--- src/rtl/fp_normalize_round.sv ---
// Normalize / round-to-nearest-even / pack of a 61-bit sign-magnitude sum into binary32.
// Three-stage valid/ready pipeline; define FPNR_FLAGS_EN to add the out_flags port.
module fp_normalize_round #(
    parameter int W   = 61,
    parameter int EW  = 8,
    parameter int MW  = 23,
    parameter int PSW = 6
) (
    input  logic           clk,
    input  logic           rst,
    input  logic           in_valid,
    output logic           in_ready,
    input  logic [W-1:0]   in_mag,
    input  logic           in_sign,
    input  logic [EW-1:0]  in_exp,
    input  logic [PSW-1:0] in_pshift,
    output logic           out_valid,
    input  logic           out_ready,
    output logic [EW+MW:0] out_fp
`ifdef FPNR_FLAGS_EN
    ,
    output logic [2:0]     out_flags
`endif
);
    localparam int PW   = $clog2(W);
    localparam int XW   = EW + 2;
    localparam int SW   = W - MW - 2;
    localparam int EMAX = (1 << EW) - 1;

    // stage advance chain: a stage loads when empty or when its content moves on
    logic w_s1_load;
    logic w_s2_load;
    logic w_s3_load;

    logic                 r_s1_valid;
    logic [W-1:0]         r_s1_mag;
    logic                 r_s1_sign;
    logic [PW-1:0]        r_s1_p;
    logic signed [XW-1:0] r_s1_e;

    logic                 r_s2_valid;
    logic                 r_s2_sign;
    logic                 r_s2_zero;
    logic signed [XW-1:0] r_s2_e;
    logic [MW-1:0]        r_s2_frac;
    logic                 r_s2_guard;
    logic                 r_s2_sticky;

    logic                 r_s3_valid;
    logic [EW+MW:0]       r_fp;

    assign w_s3_load = !r_s3_valid || out_ready;
    assign w_s2_load = !r_s2_valid || w_s3_load;
    assign w_s1_load = !r_s1_valid || w_s2_load;
    assign in_ready  = w_s1_load;
    assign out_valid = r_s3_valid;
    assign out_fp    = r_fp;

    // S1: leading-one position and unrounded exponent
    logic [PW-1:0]        w_p;
    logic signed [XW-1:0] w_e;

    always_comb begin
        w_p = '0;
        for (int i = 0; i < W; i++) begin
            if (in_mag[i]) w_p = PW'(i);
        end
    end

    assign w_e = XW'(in_exp) + XW'(w_p) - XW'(MW) - XW'(in_pshift);

    always_ff @(posedge clk) begin
        if (rst) begin
            r_s1_valid <= 1'b0;
        end else if (w_s1_load) begin
            r_s1_valid <= in_valid;
        end
        if (w_s1_load && in_valid) begin
            r_s1_mag  <= in_mag;
            r_s1_sign <= in_sign;
            r_s1_p    <= w_p;
            r_s1_e    <= w_e;
        end
    end

    // S2: lossless left shift puts the leading one at bit W-1
    logic [W-1:0] w_norm;

    assign w_norm = r_s1_mag << (PW'(W - 1) - r_s1_p);

    always_ff @(posedge clk) begin
        if (rst) begin
            r_s2_valid <= 1'b0;
        end else if (w_s2_load) begin
            r_s2_valid <= r_s1_valid;
        end
        if (w_s2_load && r_s1_valid) begin
            r_s2_sign   <= r_s1_sign;
            r_s2_zero   <= !w_norm[W-1];
            r_s2_e      <= r_s1_e;
            r_s2_frac   <= w_norm[W-2 -: MW];
            r_s2_guard  <= w_norm[SW];
            r_s2_sticky <= |w_norm[SW-1:0];
        end
    end

    // S3: RNE increment; an all-ones fraction wraps to zero and bumps the exponent
    logic                 w_inc;
    logic                 w_carry;
    logic [MW-1:0]        w_frac;
    logic signed [XW-1:0] w_e_rnd;
    logic [EW+MW:0]       w_fp;

    assign w_inc   = r_s2_guard & (r_s2_sticky | r_s2_frac[0]);
    assign w_carry = w_inc & (&r_s2_frac);
    assign w_frac  = r_s2_frac + MW'(w_inc);
    assign w_e_rnd = r_s2_e + XW'(w_carry);

    always_comb begin
        w_fp = {r_s2_sign, w_e_rnd[EW-1:0], w_frac};
        if (r_s2_zero) begin
            w_fp = '0;
        end else if (int'(w_e_rnd) >= EMAX) begin
            w_fp = {r_s2_sign, {EW{1'b1}}, {MW{1'b0}}};
        end else if (int'(w_e_rnd) <= 0) begin
            w_fp = {r_s2_sign, {(EW+MW){1'b0}}};
        end
    end

    always_ff @(posedge clk) begin
        if (rst) begin
            r_s3_valid <= 1'b0;
            r_fp       <= '0;
        end else if (w_s3_load) begin
            r_s3_valid <= r_s2_valid;
            if (r_s2_valid) r_fp <= w_fp;
        end
    end

`ifdef FPNR_FLAGS_EN
    logic [2:0] w_flags;
    logic [2:0] r_flags;

    always_comb begin
        w_flags = {2'b00, r_s2_guard | r_s2_sticky};
        if (r_s2_zero) begin
            w_flags = 3'b000;
        end else if (int'(w_e_rnd) >= EMAX) begin
            w_flags = 3'b100;
        end else if (int'(w_e_rnd) <= 0) begin
            w_flags = 3'b010;
        end
    end

    always_ff @(posedge clk) begin
        if (rst) begin
            r_flags <= '0;
        end else if (w_s3_load && r_s2_valid) begin
            r_flags <= w_flags;
        end
    end

    assign out_flags = r_flags;
`endif

endmodule
--- config.mk ---
export PLATFORM = asap7
export DESIGN_NAME = fp_normalize_round
export DESIGN_NICKNAME = d
export VERILOG_FILES = /design/src/rtl/fp_normalize_round.sv
export SDC_FILE = /design/constraint.sdc
export NUM_CORES = 1
export LEC_CHECK = 0
export BUFFER_PORTS_ARGS = -buffer_cell BUFx4_ASAP7_75t_R
export CORE_ASPECT_RATIO = 2
export CORE_MARGIN = 1
export CORE_UTILIZATION = 35
export CORNER = WC
export DETAILED_ROUTE_END_ITERATION = 12
export HOLD_SLACK_MARGIN = 3.0
export PLACE_DENSITY = 0.61
export REMOVE_ABC_BUFFERS = 1
export SLEW_MARGIN = 40
export SYNTH_ARGS = -nofsm -noshare
export SYNTH_HDL_FRONTEND = slang
export SYNTH_SLANG_ARGS = --single-unit
--- constraint.sdc ---
# times in ps, capacitances in fF
create_clock -name clk -period 2440 [get_ports clk]
set_input_delay 122 -clock clk [delete_from_list [all_inputs] [get_ports clk]]
set_output_delay 122 -clock clk [all_outputs]
set_load 2 [all_outputs]
* After elaboration in Yosys (flattened, before gate mapping)
Index checks and enable logic that the tools add are counted.
** Storage, ports and cells
- Register bits after elaboration :: 150
- Input bits :: 80
- Output and inout bits :: 34
- Word-level logic and storage cells :: 101
** Cells by class
- Add/sub/neg operators :: 6
- $lt $le $gt $ge :: 2
- Shifts and indexed selects :: 1
- Muxes and demuxes :: 63
- Bitwise logic cells :: 3
- Reductions and logical operators :: 12
** Operators with widths (number)
- $mux 6 :: 59
- $mux 31 :: 2
- $shl 61x6->61 :: 1
- $reduce_or 36->1 :: 1
- $mux 32 :: 1
- $add 23x1->23 :: 1
- $reduce_and 23->1 :: 1
- $add 10x1->10 :: 1
- $ge 10x9->1 const B :: 1
- $le 10x1->1 const B :: 1
- $sub 10x6->10 :: 1
- $sub 9x5->10 const B :: 1
- $add 8x6->9 :: 1
- $sub 6x6->6 const A :: 1
- $logic_not 1->1 :: 4
- $logic_or 1x1->1 :: 3
- $and 1x1->1 :: 2
- $logic_and 1x1->1 :: 2
- $reduce_and 2->1 :: 1
- $mux 1 :: 1
- $or 1x1->1 :: 1

* Depth between registers and ports, before layout
- Depth after elaboration :: 63
- Depth in mapped cells :: 23
- Gate-level depth less buffers :: 23

* Least setup slack after synthesis
OpenSTA, ideal clock, no wires.
- Path kind :: input-to-reg
- Start :: in in_mag[5]
- End :: reg r_s1_e[8]
- Library setup time :: 30.0 ps
- Data arrival time :: 983.0 ps
- Required time :: 2410.0 ps
- Path slack :: 1427.0 ps
- Stages :: 23
- Path buffers :: 0
- Cells stage by stage :: OR2x2 -> AO21x1 -> AO21x1 -> OA211x2 -> AO21x1 -> AO21x1 -> AO32x1 -> OA21x2 -> OR5x1 -> AO21x1 -> NAND2x1 -> FAx1 -> FAx1 -> OR3x1 -> INVx1 -> FAx1 -> MAJx2 -> MAJx2 -> MAJx2 -> INVx1 -> OR3x1 -> OA211x2 -> AOI21x1
** On the way
- Cells in the longest elaborated chain, start to end :: 59
** Ends and longest elaborated chain
- start: declaration :: RTL line 13 : input logic [W-1:0] in_mag,
- $mux 6 (56 in series) :: RTL line 66 : if (in_mag[i]) w_p = PW'(i);
- $add 8x6->9 :: RTL line 70 : assign w_e = XW'(in_exp) + XW'(w_p) - XW'(MW) - XW'(in_pshift);
- $sub 9x5->10 :: RTL line 70
- $sub 10x6->10 :: RTL line 70
- end signal: assignment :: RTL line 82 : r_s1_e <= w_e;
- end: declaration :: RTL line 39 : logic signed [XW-1:0] r_s1_e;
No other way between the ends.
A chain may end at the register's enable or synchronous reset.

* Worst setup path after layout
- Start :: in in_mag[14]
- End :: reg r_s1_e[8]
** On the way
- Cells in the longest elaborated chain, start to end :: 50
** Ends and longest elaborated chain (RTL line)
- $mux 6 (47 in series) :: 66
- $add 8x6->9 :: 70
- $sub 9x5->10 :: 70
- $sub 10x6->10 :: 70
No other way between the ends.

==> flow_metrics.tcl <==
set metrics [dict create \
    status "completed" \
    crit_path_end "r_s1_e[8]" \
    final_cell_mix "187 x AO21x1, 148 x DFFHQNx1, 119 x OA211x2" \
    ys_async_sr_fraction 0 \
    ys_types 37 \
    clock_sinks 150 \
    p_int_mw 0.171 \
    cts_setup_buffers 0 \
    power.switching_mw 0.0904 \
    crit_path_start_kind "input port" \
    io_buffers 113 \
    p_leak_nw 2390 \
    synth_xor_xnor_area_share 0.0385 \
    synth-simple-area-share 0.275 \
    crit_fanout 4 \
    m3_length_um 2450 \
    p_sw_frac 0.342 \
    antenna_left 0 \
    synth_area_um2 171 \
    num_antenna_cells 0 \
    gp_congestion 0.591 \
    fmax_ghz 0.968 \
    slew_headroom 0.426 \
    overflow 0 \
    setup_tns_ps 0 \
    wl_m2_um 1340 \
    grt_max_degree 76 \
    final_core_util 0.402 \
    grt_setup_unrepaired "false" \
    layout_min_cycle_time_ps 1033 \
    slew_violations 0 \
    grt_pass1_wl_um 6310 \
    synth-seq-cells 150 \
    synth_compound_area_frac 0.342 \
    multiInputGateArea_um2 114 \
    cp_cell_sequence "BUFx4 > OR2x2 > OR3x1 > AO21x1 > AOI21x1 > OR4x1 > AO21x1 > AOI21x1 > OR5x1 > AO21x1 > AOI21x1 > FAx1 > OR3x1 > INVx1 > OR3x1 > INVx1 > FAx1 > MAJx2 > MAJx2 > MAJx2 > INVx1 > OR3x1 > OA211x2 > AOI21x1" \
    fin_area_um2 194 \
    pre_cts_ws_ps 1289 \
    synth_area_per_cell_um2 0.116 \
    crit_type "in2reg" \
    wirelength_um 4150 \
    via_count 12989 \
    worstRegToRegCells 13 \
    highest_layer "M5" \
    seq_area_um2 43.8 \
    hold_ws_ps 41.6 \
    core_area_um2 483 \
    die_area_um2 586 \
    drive_above_1_share 0.423 \
    cts_tree "done" \
    final-hold-violation-count 0 \
    reg2reg_slack_ps 1540 \
    synth_comb_area_leader "compound AO/OA/AOI/OAI gates" \
    r2r-start "r_s2_frac[0]" \
    max_stage_delay_ps 99 \
    rows 115 \
    worst_pin_slew_ps 184 \
    combPwrFrac 0.413 \
    seq_area_frac_synth 0.256 \
    reg2reg_to "out_fp[6]" \
    syn2layout_area_growth_pct 13.6 \
    drc 0 \
    fin_worst_skew_ps 11.4 \
    cp.required_ps 2520 \
    start_util 0.354 \
    clkPwrFrac 0.287 \
    cts.path.max_buffers 2 \
    postCtsHoldBufs 0 \
    power_mw 0.264 \
    vias_per_cell 7.32 \
    arrival_ps 1113 \
    avgRoutedWirePerCell_um 2.34 \
    clkTransAtPathRegs_ps 21 \
    ir_drop_v 0.000615 \
    fin_crit_sh 0.423 \
    clk_latency_ps 118 \
    pin_count 114 \
    nNetsFinal 1618 \
    drtIter0Drc 290 \
    htreeDepth 4 \
    holdCritStartpoint "rst" \
    grt_pass1_vias 12177 \
    fp.dieH_um 33.2 \
    hpwlAfterDp_um 3380 \
    cts_resized 0 \
    worstSetupEndpointType "register" \
    final_cells 1774 \
    finalSetupViolCount 0 \
    crit_start "in_mag[14]" \
    place_area_um2 184 \
    post-place-cells 1738 \
    syn_inst 1475 \
    cp_slowest_cell "FAx1" \
    final.setup.worst_slack_ps 1407 \
    yosysWarnings 1 \
    root_buffer "BUFx8" \
    p_seq_frac 0.300 \
    die_w_um 17.6 \
    numCtsBuffers 17 \
    m4_length_um 173 \
    n_fill_cell 2460 \
    powerDensity_nw_per_um2 1360 \
    grt_util_all_layers 0.0853 \
    synth_fa_ha_area_frac 0.0130 \
    ys.flop_type "DFFHQNx1" \
    first_pass_iters 4 \
    hold_path.class "in2reg" \
    mostFrequentLayoutCell "AO21x1" \
    maxCapViolCount 0 \
]
==> per-layer routing <==
layer	global-route usage	vias up
M2	0.151	7186
M5	0.0313	0
M4	0.0153	88
M7	0	-
M6	0	0
M1	-	5292
M3	0.208	423
==> power by group through the flow <==
stage,logic (mW),clock network [mW],registers (mW)
detailed placement,0.108,0,0.0811
global route,0.113,0.0786,0.0800
global placement,0.107,0,0.0810
finish,0.109,0.0757,0.0793
floorplan,0.0906,0,0.0802
CTS,0.108,0.0764,0.0795
==> cell usage after synthesis (all sizes together) (12+ instances only) <==
cell type	number	area share
OA21	108	0.065
XNOR2	29	0.027
INV	105	0.027
AO21	187	0.096
OAI21	20	0.014
OAI22	26	0.022
NAND2	39	0.020
AOI21	58	0.040
OA211	119	0.081
AOI211	13	0.013
OR2	111	0.057
OR3	116	0.059
NOR2	92	0.047
DFFHQN	150	0.26
AND3	36	0.018
XOR2	12	0.011
OR4	22	0.013
BUF	107	0.049
AND2	80	0.048
==> cell type report <==
cell class              instances  share of cell area
repair buffers                144              0.0790
inverters                     105              0.0240
flip-flops and latches        150               0.226
multi-input cells            1113               0.588
clock buffers                  19              0.0302
well taps                     230              0.0346
clock inverters                13              0.0185
==> kinds of logic (layout without fill, tap and decap cells) <==
| group | Yosys count | in the layout |
|---|---|---|
| AND/OR/NAND/NOR | 514 | 514 |
| XOR/XNOR | 41 | 41 |
| AO/OA/AOI/OAI | 545 | 545 |
| adder cells (fa/ha/maj) | 13 | 13 |
| flip-flops | 150 | 150 |
| buffers and inverters | 212 | 281 |
==> state kept, by name, summed over array words and instances, names as in the netlist <==
register     cells
r_s2_frac       23
r_s2_sticky      1
r_s2_sign        1
r_s2_zero        1
r_s1_valid       1
r_s1_sign        1
r_s2_e          10
out_valid        1
r_s2_valid       1
r_s1_p           6
r_s2_guard       1
r_s1_mag        61
r_s1_e          10
out_fp          32
==> worst min-delay path by stage <==
stage                 end  cells after the start
2_1_floorplan   r_s1_e[2]                      1
3_3_place_gp    r_s1_e[2]                      1
3_5_place_dp    r_s1_e[2]                      1
4_1_cts        out_fp[25]                      2
5_1_grt         out_valid                      2
6_report       out_fp[16]                      2
==> critical path, delay by kind of cell <==
| family | cells | cell delay (ps) |
|---|---|---|
| simple gates | 7 | 332 |
| compound gates | 8 | 285 |
| fa+ha+maj | 5 | 275 |
| buf+inv | 4 | 93 |
No activity file was read; power rests on OpenSTA's default activity.
